**config.mk**
```make
export PLATFORM = ihp-sg13g2
export DESIGN_NAME = syn_sram_acc_arb
export DESIGN_NICKNAME = d
export VERILOG_FILES = /design/src/rtl/syn_global_pkg.sv /design/src/rtl/syn_sram_arb_tag_fifo.sv /design/src/rtl/syn_sram_acc_arb.sv
export SDC_FILE = /design/constraint.sdc
export NUM_CORES = 1
export LEC_CHECK = 0
export ABC_AREA = 1
export BUFFER_PORTS_ARGS = -buffer_cell sg13g2_buf_1
export CORE_UTILIZATION = 47
export CTS_CLUSTER_SIZE = 5
export DETAILED_ROUTE_END_ITERATION = 16
export PLACE_DENSITY_LB_ADDON = 0.15
export SYNTH_ARGS = -nofsm -noshare
export SYNTH_HDL_FRONTEND = slang
export SYNTH_SLANG_ARGS = --single-unit
```
**constraint.sdc**
```tcl
create_clock -name clk_ir -period 3.3 [get_ports clk_ir]
set_input_delay 0.99 -clock clk_ir [delete_from_list [all_inputs] [get_ports clk_ir]]
set_output_delay 0.99 -clock clk_ir [all_outputs]
set_load 0.02 [all_outputs]
```
**src/rtl/syn_global_pkg.sv**
```systemverilog
// Shared SRAM bus constants and types for the VCORTEX SRAM path.
// Owner tags identify which requester issued an outstanding read.
package syn_global_pkg;

    localparam int SRAM_ADDR_W = 18;
    localparam int SRAM_DATA_W = 16;

    typedef enum logic {
        ARB_OWNER_GPU = 1'b0,
        ARB_OWNER_VGA = 1'b1
    } arb_owner_t;

endpackage

```
**src/rtl/syn_sram_arb_tag_fifo.sv**
```systemverilog
// Owner-tag FIFO: remembers who issued each outstanding SRAM read,
// popped in issue order as read data comes back.
module syn_sram_arb_tag_fifo
    import syn_global_pkg::*;
#(
    parameter int DEPTH = 4,
    parameter int CW    = $clog2(DEPTH) + 1
)(
    input  logic          clk,
    input  logic          rst_n,
    input  logic          i_push,
    input  arb_owner_t    i_owner,
    input  logic          i_pop,
    output arb_owner_t    o_owner,
    output logic          o_full,
    output logic          o_empty,
    output logic [CW-1:0] o_count
);

    localparam int AW = $clog2(DEPTH);

    arb_owner_t    r_mem [DEPTH];
    logic [AW-1:0] r_wp;
    logic [AW-1:0] r_rp;
    logic [CW-1:0] r_cnt;

    assign o_owner = r_mem[r_rp];
    assign o_full  = (r_cnt == CW'(DEPTH));
    assign o_empty = (r_cnt == '0);
    assign o_count = r_cnt;

    // Storage, pointers and occupancy; push and pop may coincide.
    always_ff @(posedge clk or negedge rst_n) begin
        if (!rst_n) begin
            for (int i = 0; i < DEPTH; i++) begin
                r_mem[i] <= ARB_OWNER_GPU;
            end
            r_wp  <= '0;
            r_rp  <= '0;
            r_cnt <= '0;
        end else begin
            if (i_push) begin
                r_mem[r_wp] <= i_owner;
                r_wp        <= r_wp + AW'(1);
            end
            if (i_pop) begin
                r_rp <= r_rp + AW'(1);
            end
            unique case ({i_push, i_pop})
                2'b10:   r_cnt <= r_cnt + CW'(1);
                2'b01:   r_cnt <= r_cnt - CW'(1);
                default: r_cnt <= r_cnt;
            endcase
        end
    end

endmodule

```
**src/rtl/syn_sram_acc_arb.sv**
```systemverilog
// VGA/GPU arbiter for the SRAM memory driver: VGA has priority,
// GPU gets a forced slot after a VGA burst, reads routed back by tag.
module syn_sram_acc_arb
    import syn_global_pkg::*;
#(
    parameter int ADDR_W        = SRAM_ADDR_W,
    parameter int DATA_W        = SRAM_DATA_W,
    parameter int RD_TAG_DEPTH  = 4,
    parameter int VGA_BURST_MAX = 8
)(
    input  logic              clk_ir,
    input  logic              rst_sync_l,
    input  logic              vga_rd_en,
    input  logic              vga_wr_en,
    input  logic [ADDR_W-1:0] vga_addr,
    input  logic [DATA_W-1:0] vga_wr_data,
    output logic              vga_ready,
    output logic              vga_rd_valid,
    output logic [DATA_W-1:0] vga_rd_data,
    input  logic              gpu_rd_en,
    input  logic              gpu_wr_en,
    input  logic [ADDR_W-1:0] gpu_addr,
    input  logic [DATA_W-1:0] gpu_wr_data,
    output logic              gpu_ready,
    output logic              gpu_rd_valid,
    output logic [DATA_W-1:0] gpu_rd_data,
    output logic              mem_rd_en,
    output logic              mem_wr_en,
    output logic [ADDR_W-1:0] mem_addr,
    output logic [DATA_W-1:0] mem_wr_data,
    input  logic              mem_ready,
    input  logic              mem_rd_valid,
    input  logic [DATA_W-1:0] mem_rd_data,
    output logic              tag_underflow_err,
    output logic              req_conflict_err
);

    localparam int BW = $clog2(VGA_BURST_MAX + 1);
    localparam int CW = $clog2(RD_TAG_DEPTH) + 1;

    logic [BW-1:0] r_burst;
    logic          r_vga_v;
    logic          r_gpu_v;
    logic [DATA_W-1:0] r_rd_data;
    logic          r_udf;
    logic          r_cnf;

    logic          w_vga_pend;
    logic          w_gpu_pend;
    logic          w_vga_rd;
    logic          w_gpu_rd;
    logic          w_burst_max;
    logic          w_gnt_vga;
    logic          w_gnt_gpu;
    logic          w_vga_xfer;
    logic          w_gpu_xfer;
    logic          w_tag_full;
    logic          w_tag_empty;
    logic [CW-1:0] w_tag_cnt;
    arb_owner_t    w_tag_out;
    arb_owner_t    w_owner;
    logic          w_pop;
    logic          w_conflict;

    // A write beats a simultaneous read on the same requester.
    assign w_vga_pend = vga_rd_en | vga_wr_en;
    assign w_gpu_pend = gpu_rd_en | gpu_wr_en;
    assign w_vga_rd   = vga_rd_en & ~vga_wr_en;
    assign w_gpu_rd   = gpu_rd_en & ~gpu_wr_en;
    assign w_conflict = (vga_rd_en & vga_wr_en)
                      | (gpu_rd_en & gpu_wr_en);

    assign w_burst_max = (r_burst == BW'(VGA_BURST_MAX));

    // Held in reset, nobody is granted so every command output is 0.
    assign w_gnt_gpu = rst_sync_l & w_gpu_pend
                     & (~w_vga_pend | w_burst_max);
    assign w_gnt_vga = rst_sync_l & w_vga_pend & ~w_gnt_gpu;

    // A full tag FIFO stalls only the granted read; no grant handover.
    assign vga_ready = w_gnt_vga & mem_ready
                     & ~(w_vga_rd & w_tag_full);
    assign gpu_ready = w_gnt_gpu & mem_ready
                     & ~(w_gpu_rd & w_tag_full);

    assign w_vga_xfer = w_vga_pend & vga_ready;
    assign w_gpu_xfer = w_gpu_pend & gpu_ready;

    assign mem_rd_en = (w_vga_xfer & w_vga_rd)
                     | (w_gpu_xfer & w_gpu_rd);
    assign mem_wr_en = (w_vga_xfer & vga_wr_en)
                     | (w_gpu_xfer & gpu_wr_en);

    assign w_owner = w_gnt_vga ? ARB_OWNER_VGA : ARB_OWNER_GPU;
    assign w_pop   = mem_rd_valid & ~w_tag_empty;

    // Address/data follow the granted requester with no added latency.
    always_comb begin
        mem_addr    = '0;
        mem_wr_data = '0;
        if (w_gnt_vga) begin
            mem_addr    = vga_addr;
            mem_wr_data = vga_wr_data;
        end else if (w_gnt_gpu) begin
            mem_addr    = gpu_addr;
            mem_wr_data = gpu_wr_data;
        end
    end

    syn_sram_arb_tag_fifo #(
        .DEPTH (RD_TAG_DEPTH),
        .CW    (CW)
    ) u_tag_fifo (
        .clk     (clk_ir),
        .rst_n   (rst_sync_l),
        .i_push  (mem_rd_en),
        .i_owner (w_owner),
        .i_pop   (w_pop),
        .o_owner (w_tag_out),
        .o_full  (w_tag_full),
        .o_empty (w_tag_empty),
        .o_count (w_tag_cnt)
    );

    // Count VGA wins while GPU waits; reset when GPU is served or idle.
    always_ff @(posedge clk_ir or negedge rst_sync_l) begin
        if (!rst_sync_l) begin
            r_burst <= '0;
        end else if (!w_gpu_pend || w_gpu_xfer) begin
            r_burst <= '0;
        end else if (w_vga_xfer && !w_burst_max) begin
            r_burst <= r_burst + BW'(1);
        end
    end

    // Registered read return, steered by the oldest owner tag.
    always_ff @(posedge clk_ir or negedge rst_sync_l) begin
        if (!rst_sync_l) begin
            r_vga_v   <= 1'b0;
            r_gpu_v   <= 1'b0;
            r_rd_data <= '0;
        end else begin
            r_vga_v <= w_pop & (w_tag_out == ARB_OWNER_VGA);
            r_gpu_v <= w_pop & (w_tag_out == ARB_OWNER_GPU);
            if (mem_rd_valid) begin
                r_rd_data <= mem_rd_data;
            end
        end
    end

    // Sticky protocol error flags.
    always_ff @(posedge clk_ir or negedge rst_sync_l) begin
        if (!rst_sync_l) begin
            r_udf <= 1'b0;
            r_cnf <= 1'b0;
        end else begin
            if (mem_rd_valid && w_tag_cnt == '0) begin
                r_udf <= 1'b1;
            end
            if (w_conflict) begin
                r_cnf <= 1'b1;
            end
        end
    end

    assign vga_rd_valid      = r_vga_v;
    assign gpu_rd_valid      = r_gpu_v;
    assign vga_rd_data       = r_rd_data;
    assign gpu_rd_data       = r_rd_data;
    assign tag_underflow_err = r_udf;
    assign req_conflict_err  = r_cnf;

endmodule
```
== After elaboration in Yosys (flattened, before gate mapping) ==
Index checks and enable logic that the tools add are counted.
Storage, ports and cells
  bits in registers: 35
  bits of input ports: 92
  logic and storage cells: 87
Cells by class
  add/subtract/negate cells: 5
  order comparisons: 3
  eq/ne operators: 4
  mux-type cells: 14
  bitwise logic cells: 39
  reduce and logical (&&, ||, !) cells: 9
Operator list (count)
  two-way mux 18 bit: 2
  two-way mux 16 bit: 2
  bitwise AND 1 bit: 23
  two-way mux 4 bit: 2
  inverter 1 bit: 8
  >= comparator 3 bit, second input constant: 2
  inverter 2 -> 3 bit: 2
  bitwise OR 1 bit: 6
  one-hot mux 3 bit (2 select lines): 1
  adder 2 x 1 -> 2 bit, second input constant: 2
  adder 4 x 1 -> 4 bit, second input constant: 1
  bitwise mux 4 bit: 1
  equality test 4 bit, second input constant: 1
  two-way mux 1 bit: 4
  nonzero test 2 bit: 2
  adder 3 x 1 -> 3 bit, second input constant: 1
  equality test 3 bit, second input constant: 1
  logical AND 1 bit: 3
  logical NOT 3 bit: 1
  less-than comparator 3 x 1 -> 1 bit, second input constant: 1
  subtractor 3 x 1 -> 3 bit, second input constant: 1
  binary-select mux 1 bit (select 2 bit): 1
  demux 1 bit (select 2 bit): 1
  equality test 2 x 1 -> 1 bit, second input constant: 1
  other kinds (3): 4

== Logic depth before layout (Yosys ltp) ==
Gate-level depths: netlist of run 1.
  word-level depth: 13
  depth in mapped cells: 11
  mapped depth without buffers: 11

== Modules after synthesis ==
Synthesis of run 1 repeated with hierarchy kept, for this count alone.
Second synthesis, totals
  cell total of the unflattened synthesis: 288
  area, all modules: 3853.7 µm²
By module, submodules not included
  syn_sram_acc_arb: instances 1, cells an instance 228, area an instance 2886.7 µm², seq. area each 1175.7 µm²
  syn_sram_arb_tag_fifo: instances 1, cells an instance 60, area an instance 967.0 µm², seq. area each 538.9 µm²

== Worst setup path after synthesis of run 1 ==
No wires, ideal clock.
  kind: input-to-output
  from: in gpu_rd_en
  to: out mem_addr[10]
  data arrival time: 1742 ps
  setup slack: 568 ps
  cell stages on the path: 9
  buffers on the path: 2
  path through: inv_2 nand2_2 nand2_1 inv_1 a21oi_2 buf_1 buf_1 nand2_1 o21ai_1
On the way
  cells in the longest elaborated chain, start to end: 6
Ends and longest elaborated chain
  start: declaration: line syn_sram_acc_arb.sv:20  | input logic gpu_rd_en,
  bitwise OR 1 bit (*): line syn_sram_acc_arb.sv:67  | assign w_gpu_pend = gpu_rd_en | gpu_wr_en;
  bitwise AND 1 bit (*): line syn_sram_acc_arb.sv:76  | assign w_gnt_gpu = rst_sync_l & w_gpu_pend
  bitwise AND 1 bit (*): line syn_sram_acc_arb.sv:77  | & (~w_vga_pend | w_burst_max);
  inverter 1 bit: line syn_sram_acc_arb.sv:78  | assign w_gnt_vga = rst_sync_l & w_vga_pend & ~w_gnt_gpu;
  bitwise AND 1 bit: line syn_sram_acc_arb.sv:78
  two-way mux 18 bit (*): line syn_sram_acc_arb.sv:101  | if (w_gnt_vga) begin
  end: declaration: line syn_sram_acc_arb.sv:29  | output logic [ADDR_W-1:0] mem_addr,
Mark *: on every way between the ends. The rest lies on a longest branch, timed or not.

== Worst setup path in the final report of run 1 ==
  from: in rst_sync_l
  to: out mem_wr_data[5]
On the way
  cells in the longest elaborated chain, start to end: 5
Ends and longest elaborated chain
  start: declaration: line syn_sram_acc_arb.sv:12  | input logic rst_sync_l,
  bitwise AND 1 bit: line syn_sram_acc_arb.sv:76
  bitwise AND 1 bit: line syn_sram_acc_arb.sv:77
  inverter 1 bit: line syn_sram_acc_arb.sv:78
  bitwise AND 1 bit: line syn_sram_acc_arb.sv:78
  two-way mux 16 bit (*): line syn_sram_acc_arb.sv:101
  end: declaration: line syn_sram_acc_arb.sv:30  | output logic [DATA_W-1:0] mem_wr_data,
Marks and branches as above.

==> results.json, run 1 <==
{
  "die_w_um": 125,
  "status": "finished clean",
  "synth.distinct_cells": 21,
  "clkTransAtPathRegs_ns": 0.04,
  "netlist_instances": 278,
  "grt_pass1_vias": 2232,
  "place_hpwl_um": 8680,
  "wire_per_inst_um": 22.2,
  "drv_slew": 0,
  "portBuffers": 165,
  "cp.buffers_inverters": 5,
  "drt_wl_total_um": 9990,
  "slew-limit-headroom": 0.906,
  "htree_levels": 3,
  "cp.depth": 9,
  "hold_class": "reg -> reg",
  "cts_tree": "done",
  "ios": 166,
  "fin_skew_ns": 0.00385,
  "start_kind": "input pin",
  "metal2_length_um": 6160,
  "worst-endpoint-arrival_ns": 2.07,
  "worstPathRequired_ns": 2.31,
  "wl_metal4_um": 260,
  "drc": 0,
  "die_h_um": 125,
  "cts_buffers": 9,
  "ant_nets": 0,
  "p_leak_nw": 188,
  "start_util": 0.488,
  "synth.top_cells.by_count": "inv_1, nand2_1, o21ai_1",
  "cp_cell_sequence": "buf_1 > nand2_1 > inv_1 > a21oi_2 > buf_1 > buf_1 > nand2_1 > o21ai_1 > buf_1",
  "drv_cap": 0,
  "row_count": 23,
  "post-place-cells": 436,
  "die_area_um2": 15600,
  "cp_top_family": "buffers and inverters",
  "nets": 539,
  "synth_fp_nets": 370,
  "root_buffer": "buf_4",
  "synth_top_area_frac": 0.453,
  "max_freq_mhz": 327,
  "final_cells": 450,
  "vias": 2217,
  "worst_slew_pin_slew_ns": 0.236,
  "core_um2": 7760,
  "cp_common_cell": "buf_1",
  "synth_flop_cell": "dfrbpq_1",
  "clkSinkCount": 35,
  "rsz0062_at_grt": "false",
  "postCtsSetupBuffers": 0,
  "p_total_w": 0.00125,
  "drt_iter0_markers": 149,
  "max_stage_delay_ns": 0.18,
  "cts_max_path_buffers": 2,
  "ys_ff_latch": 35,
  "first_pass_iters": 4,
  "setup_tns_ns": 0,
  "grt_use_total": 0.0901,
  "clock_latency_ns": 0.22,
  "critical_path_class": "in -> out",
  "wl_metal3_um": 3560,
  "powerDensity_nw_per_um2": 245,
  "setup_viol": 0,
  "gp_congestion": 0.614,
  "irDropWorstVdd_v": 0.00197,
  "synth-seq-area-share": 0.453,
  "yosysMostFrequentCell": "inv_1",
  "hold_violations": 0,
  "viasPerCell": 4.93,
  "antenna_found_initial": 0,
  "grt_pass1_wl_um": 15300,
  "fin_crit_sh": 0.928,
  "holdBufCountCts": 0,
  "drive_gt1_frac": 0.0400,
  "crit_path_max_fanout": 8,
  "syn_area_per_cell_um2": 13.6,
  "drv_fanout": 0,
  "synthToLayoutAreaGrowth_pct": 34.4,
  "synthesis.area_um2": 3780,
  "hold_depth": 1,
  "ff2ff_path_depth": 11,
  "grt_max_degree": 9,
  "yosysWarningCount": 1,
  "fillers": 431,
  "fin_crit_ns": 3.06,
  "slowest_stage": "buf_1",
  "cts_resized": 0,
  "antenna_cells": 0,
  "overflow": 0,
  "synthTopCellsByArea": "dfrbpq_1, o21ai_1, nand2_1",
  "synth_top_area_cell": "dfrbpq_1",
  "end_kind": "output pin",
  "taps": 0
}
where the power goes:
group	internal, W	switching [W]
Combinational	0.000120	0.000178
Sequential	0.000705	0.0000415
Clock	0.000104	0.0000977
Total	0.000929	0.000317
stage by stage:
| stage | instance area [um^2] | setup WS [ns] | hold slack [ns] | utilization |
|---|---|---|---|---|
| after global placement | 4930 | 0.282 | 0.272 | 0.635 |
| after detailed placement | 4930 | 0.226 | 0.276 | 0.635 |
| after global routing | 5090 | 0.0635 | 0.306 | 0.655 |
| after CTS | 5090 | 0.222 | 0.287 | 0.655 |
| after floorplan | 3780 | 0.568 | 0.269 | - |
| final | 5090 | 0.238 | 0.285 | 0.655 |
cell families after synthesis:
logic type | count (synthesis) | synth area share
and+or+nand+nor | 88 | 0.186
xor gates and xnor gates | 8 | 0.0307
AOI/OAI and AO/OA | 51 | 0.125
buffers and inverters | 80 | 0.128
muxes | 16 | 0.0767
DFF | 35 | 0.453
worst register-to-register path, delay by kind of cell, from the launching register on:
| kind | cells | stage delay [ns] |
|---|---|---|
| DFF | 1 | 0.19 |
| buffers and inverters | 1 | 0.03 |
| and+or+nand+nor | 8 | 0.80 |
| AOI/OAI and AO/OA | 2 | 0.18 |
layout make-up:
class	instances	area, um^2	share of cell area
clock buffer	9	131	0.0257
sequential	35	1710	0.337
multi-input combinational	163	1580	0.311
inverter	55	303	0.0596
clock inverter	5	27.2	0.00535
timing repair buffer	183	1330	0.261
path summary, 6_finish.rpt:
check / startpoint / end / slack [ns]
max in group asynchronous: rst_sync_l / vga_rd_valid$_DFF_PN0_ / 1.50
setup / recovery: rst_sync_l / mem_wr_data[5] / 0.24
setup reg to reg: r_burst[3]$_DFFE_PN0P_ / u_tag_fifo.r_mem[2]$_DFFE_PN0P_ / 1.97
min in group asynchronous: rst_sync_l / r_burst[2]$_DFFE_PN0P_ / 1.10
hold / removal: tag_underflow_err$_DFFE_PN0P_ / tag_underflow_err$_DFFE_PN0P_ / 0.28
hold reg to reg: tag_underflow_err$_DFFE_PN0P_ / tag_underflow_err$_DFFE_PN0P_ / 0.28
metal layers:
metal,track usage,vias to the layer above,part of all wire
Metal4,0.00123,2,0.026
Metal5,0,-,0.00040
Metal3,0.115,40,0.36
Metal2,0.264,956,0.62
Metal1,-,1219,-
cell usage in the layout, fill, tap and decap left out:
master | netlist | final
nand3b_1 | 1 | 1
mux2_1 | 16 | 16
inv_2 | 2 | 2
dfrbpq_1 | 35 | 35
a21oi_2 | 2 | 2
buf_1 | 24 | 183
and2_1 | 1 | 1
a21oi_1 | 6 | 6
buf_4 | 0 | 9
inv_1 | 53 | 58
nor2b_1 | 4 | 4
nand4_1 | 3 | 3
nor2_1 | 11 | 11
nand2_1 | 51 | 51
nor2_2 | 2 | 2
nand2b_1 | 2 | 2
nor3_1 | 3 | 3
nand3_1 | 7 | 7
nand2_2 | 3 | 3
xnor2_1 | 8 | 8
o21ai_1 | 43 | 43
sequential cells by signal (all words and copies together) (netlist names):
name                count
tag_underflow_err       1
req_conflict_err        1
gpu_rd_data            16
u_tag_fifo.r_wp         2
r_burst                 4
vga_rd_valid            1
u_tag_fifo.r_mem        4
gpu_rd_valid            1
u_tag_fifo.o_count      3
u_tag_fifo.r_rp         2
Note: power is estimated with default switching activity, not from simulation.
==> run 2: changes to the inputs <==
CORE_MARGIN = 18   (was default)
==> run 2 against run 1 <==
Largest cell class unchanged. Worst setup slack gained 0.074 ns. Hold slack improved by 0.010 ns. Total power grew 0.24%. Critical path type unchanged. Utilization about the same. Sequential cell count unchanged. Non-clock buffer count is the same. Cell count unchanged. Final area hardly changed.
==> results.json, run 2 (same netlist as run 1, synthesis figures left out) <==
{
  "status": "finished clean",
  "row_count": 23,
  "multiInputGateArea_um2": 1580,
  "die_area_um2": 15800,
  "grt_pass1_wl_um": 14900,
  "taps": 0,
  "drt_iter0_markers": 133,
  "fillers": 427,
  "portBuffers": 165,
  "root_buffer": "buf_4",
  "gp_congestion": 0.623,
  "fin_skew_ns": 0.00475,
  "first_pass_iters": 4,
  "clkSinkCount": 35,
  "viasPerCell": 4.89,
  "place_ws_ns": 0.330,
  "final_cells": 450,
  "end_kind": "output pin",
  "post-place-cells": 436,
  "drv_fanout": 0,
  "drt_wl_total_um": 9980,
  "worst-endpoint-arrival_ns": 2.00,
  "powerDensity_nw_per_um2": 245,
  "start_kind": "input pin",
  "cts_max_path_buffers": 2,
  "cts_tree": "done",
  "drive_gt1_frac": 0.0422,
  "grt_max_degree": 9,
  "final_cell_mix": "buf_1, inv_1, nand2_1",
  "core_um2": 7760,
  "drv_slew": 0,
  "holdBufCountCts": 0,
  "ios": 166,
  "setup_viol": 0,
  "cts_buffers": 9,
  "critical_path_class": "in -> out",
  "drc": 0,
  "postCtsSetupBuffers": 0,
  "clock_latency_ns": 0.22,
  "timing.final.ws_setup_ns": 0.312,
  "clkTransAtPathRegs_ns": 0.04,
  "grt_pass1_vias": 2180,
  "grt_use_total": 0.0870,
  "irDropWorstVdd_v": 0.00217,
  "antenna_cells": 0,
  "antenna_found_initial": 0,
  "max_freq_mhz": 335,
  "die_w_um": 126,
  "die_h_um": 126,
  "fin_crit_ns": 2.99,
  "place_hpwl_um": 8780,
  "largest_reg_flops": 16,
  "rsz0062_at_grt": "false",
  "overflow": 0,
  "p_leak_nw": 190,
  "wire_per_inst_um": 22.2,
  "seq_area_um2": 1710,
  "worstPathRequired_ns": 2.31,
  "worst_slew_pin_slew_ns": 0.251,
  "drv_cap": 0,
  "ant_nets": 0,
  "synthToLayoutAreaGrowth_pct": 34.5,
  "hold_class": "reg -> reg",
  "layout_commonest_cell": "buf_1",
  "slew-limit-headroom": 0.900,
  "fin_crit_sh": 0.905,
  "htree_levels": 3,
  "nets": 539,
  "cts_resized": 0,
  "crit_path_max_fanout": 8,
  "setup_tns_ns": 0,
  "hold_violations": 0,
  "vias": 2201,
  "start_util": 0.488
}
-- run 2: cell types whose count changed in the layout (fill, tap and decap cells not counted) --
cell / change
buf_1: -1
buf_2: +1
-- run 2: where the power goes --
part / switching [W] / internal (W)
registers: 0.0000412 / 0.000705
logic: 0.000179 / 0.000120
clock network: 0.0000994 / 0.000104
total: 0.000319 / 0.000929
-- run 2: through the flow --
step | hold WS, ns | cell area (um^2) | total power, W | utilization
final | 0.295 | 5090 | 0.00125 | 0.656
after global routing | 0.320 | 5090 | 0.00132 | 0.656
after CTS | 0.296 | 5090 | 0.00126 | 0.656
after detailed placement | 0.284 | 4930 | 0.00105 | 0.635
after global placement | 0.272 | 4930 | 0.00104 | 0.635
after floorplan | 0.269 | 3780 | 0.000946 | -
-- run 2: final cells by class --
type                       instances  area share
clock inverter                     5     0.00535
multi-input combinational        163       0.311
timing repair buffer             183       0.261
inverter                          55      0.0595
clock buffer                       9      0.0257
sequential                        35       0.337
-- run 2: final timing paths --
check	start	end	slack (ns)	cells after the start
max in group asynchronous	rst_sync_l	r_burst[2]$_DFFE_PN0P_	1.72	3
min reg2reg	u_tag_fifo.r_mem[1]$_DFFE_PN0P_	u_tag_fifo.r_mem[1]$_DFFE_PN0P_	0.29	2
min	u_tag_fifo.r_mem[1]$_DFFE_PN0P_	u_tag_fifo.r_mem[1]$_DFFE_PN0P_	0.29	2
min in group asynchronous	rst_sync_l	gpu_rd_data[4]$_DFFE_PN0P_	1.05	1
max	vga_wr_en	mem_addr[14]	0.31	10
max reg2reg	r_burst[3]$_DFFE_PN0P_	r_burst[3]$_DFFE_PN0P_	1.91	12
-- run 2: per-layer routing --
metal / routed length, um / track usage
Metal5: 0 / 0
Metal4: 333 / 0
Metal3: 3770 / 0.122
Metal2: 5880 / 0.242
-- run 2: worst max-delay path, stage by stage --
cell and delay [ns]:
buf_1 0.09, inv_1 0.04, nand2_1 0.08, nand2_1 0.09, a21oi_2 0.12, buf_1 0.17
buf_1 0.15, nand2_1 0.07, o21ai_1 0.05, buf_1 0.15
==> run 3: changes to the inputs <==
CELL_PAD_IN_SITES_DETAIL_PLACEMENT = 1   (was default)
CELL_PAD_IN_SITES_GLOBAL_PLACEMENT = 1   (was default)
CORE_UTILIZATION = 33   (was 47)
==> run 3 against run 2 <==
Sequential power barely moved. Highest routed layer unchanged. Final area grew 0.29%. Non-clock buffer count up 1. Hold slack worse by 0.011 ns. Maximum frequency is 1.7% lower. Critical path type unchanged. Utilization shrank 20 points.
==> results.json, run 3 (same netlist as run 1, synthesis figures left out) <==
{
  "status": "finished clean",
  "crit_path_max_fanout": 8,
  "cts_tree": "done",
  "holdBufCountCts": 0,
  "first_pass_iters": 4,
  "grt_pass1_vias": 2403,
  "overflow": 0,
  "timing.final.ws_setup_ns": 0.261,
  "worst-endpoint-arrival_ns": 2.05,
  "max_stage_delay_ns": 0.18,
  "metal2_usage": 0.224,
  "setup_viol": 0,
  "clkTransAtPathRegs_ns": 0.04,
  "drt_iter0_markers": 110,
  "ant_nets": 0,
  "clkSinkCount": 35,
  "hold_depth": 1,
  "vias": 2175,
  "p_leak_nw": 356,
  "worstPathRequired_ns": 2.31,
  "fillers": 904,
  "cts_max_path_buffers": 2,
  "die_area_um2": 20500,
  "portBuffers": 165,
  "cts_buffers": 9,
  "drt_wl_total_um": 11200,
  "slowest_stage": "buf_1",
  "drv_slew": 0,
  "groute.layer.metal3.usage": 0.0971,
  "drv_fanout": 0,
  "powerDensity_nw_per_um2": 245,
  "nets": 540,
  "cp_cell_sequence": "buf_1 > inv_2 > nand2_2 > nand2_1 > inv_1 > a21oi_2 > buf_1 > buf_1 > nand2_1 > o21ai_1 > buf_1",
  "die_h_um": 143,
  "core_um2": 11300,
  "start_util": 0.336,
  "antenna_cells": 0,
  "synthToLayoutAreaGrowth_pct": 34.9,
  "cts_resized": 0,
  "ios": 166,
  "gp_congestion": 0.608,
  "cp_common_cell": "buf_1",
  "fin_crit_sh": 0.921,
  "end_kind": "output pin",
  "wire_per_inst_um": 24.9,
  "worst_slew_pin_slew_ns": 0.242,
  "grt_busiest_layer": "Metal2",
  "final_cells": 451,
  "slew-limit-headroom": 0.903,
  "layout_commonest_cell": "buf_1",
  "place_ws_ns": 0.242,
  "grt_use_total": 0.0764,
  "grt_max_degree": 9,
  "die_w_um": 143,
  "postCtsSetupBuffers": 0,
  "rsz0062_at_grt": "false",
  "drive_gt1_frac": 0.0443,
  "htree_levels": 3,
  "row_count": 28,
  "irDropWorstVdd_v": 0.00254,
  "taps": 0,
  "setup_tns_ns": 0,
  "final_cell_mix": "buf_1, inv_1, nand2_1",
  "hold_class": "reg -> reg",
  "use_metal4": 0,
  "antenna_found_initial": 0,
  "viasPerCell": 4.82,
  "fin_crit_ns": 3.04,
  "drv_cap": 0,
  "grt_pass1_wl_um": 17000,
  "fin_skew_ns": 0.00379,
  "root_buffer": "buf_4",
  "clock_latency_ns": 0.22,
  "critical_path_class": "in -> out",
  "largest_reg_flops": 16,
  "hold_violations": 0,
  "max_freq_mhz": 329,
  "drc": 0,
  "post-place-cells": 437,
  "start_kind": "input pin",
  "place_hpwl_um": 9930,
  "ff2ff_path_depth": 9,
  "timing.hold.ws_ns": 0.283
}
==> run 3: cell count changes in the layout (fill, tap and decap cells not counted) <==
cell   delta
buf_4     +1
==> run 3: critical path, delay by kind of cell <==
| family | cells | cell delay [ns] |
|---|---|---|
| buffers and inverters | 6 | 0.66 |
| and+or+nand+nor | 3 | 0.19 |
| AOI/OAI and AO/OA | 2 | 0.20 |
==> run 3: area by class of cell <==
| cell class | instances | area, um^2 | share of cell area |
|---|---|---|---|
| Clock inverter | 5 | 27.2 | 0.00533 |
| Timing Repair Buffer | 184 | 1340 | 0.263 |
| Sequential cell | 35 | 1710 | 0.336 |
| Clock buffer | 9 | 131 | 0.0256 |
| Inverter | 55 | 303 | 0.0594 |
| Multi-Input combinational cell | 163 | 1580 | 0.310 |
==> run 3: where the power goes <==
group	internal, W	switching (W)
logic	0.000120	0.000180
registers	0.000705	0.0000410
clock network	0.000104	0.0000983
total	0.000930	0.000320
==> run 3: metal layers <==
metal | routed length, um | part of all wire | up-vias
Metal1 | - | - | 1220
Metal2 | 7450 | 0.66 | 949
Metal3 | 3750 | 0.33 | 6
Metal4 | 21 | 0.0019 | 0
Metal5 | 0 | 0 | -
==> run 3: through the flow <==
stage | utilization | instance area, um^2 | power, W
finish | 0.453 | 5100 | 0.00125
global route | 0.453 | 5100 | 0.00132
CTS | 0.453 | 5100 | 0.00126
detailed placement | 0.439 | 4950 | 0.00106
global placement | 0.439 | 4950 | 0.00105
floorplan | - | 3780 | 0.000946
==> run 3: final timing paths <==
path / startpoint / to / slack, ns
worst max-delay path: gpu_wr_en / mem_addr[11] / 0.26
worst min-delay path: tag_underflow_err$_DFFE_PN0P_ / tag_underflow_err$_DFFE_PN0P_ / 0.28
worst max register to register: r_burst[3]$_DFFE_PN0P_ / u_tag_fifo.r_mem[1]$_DFFE_PN0P_ / 1.95
worst min register to register: tag_underflow_err$_DFFE_PN0P_ / tag_underflow_err$_DFFE_PN0P_ / 0.28
max in group asynchronous: rst_sync_l / gpu_rd_data[12]$_DFFE_PN0P_ / 1.54
min in group asynchronous: rst_sync_l / req_conflict_err$_DFFE_PN0P_ / 1.03
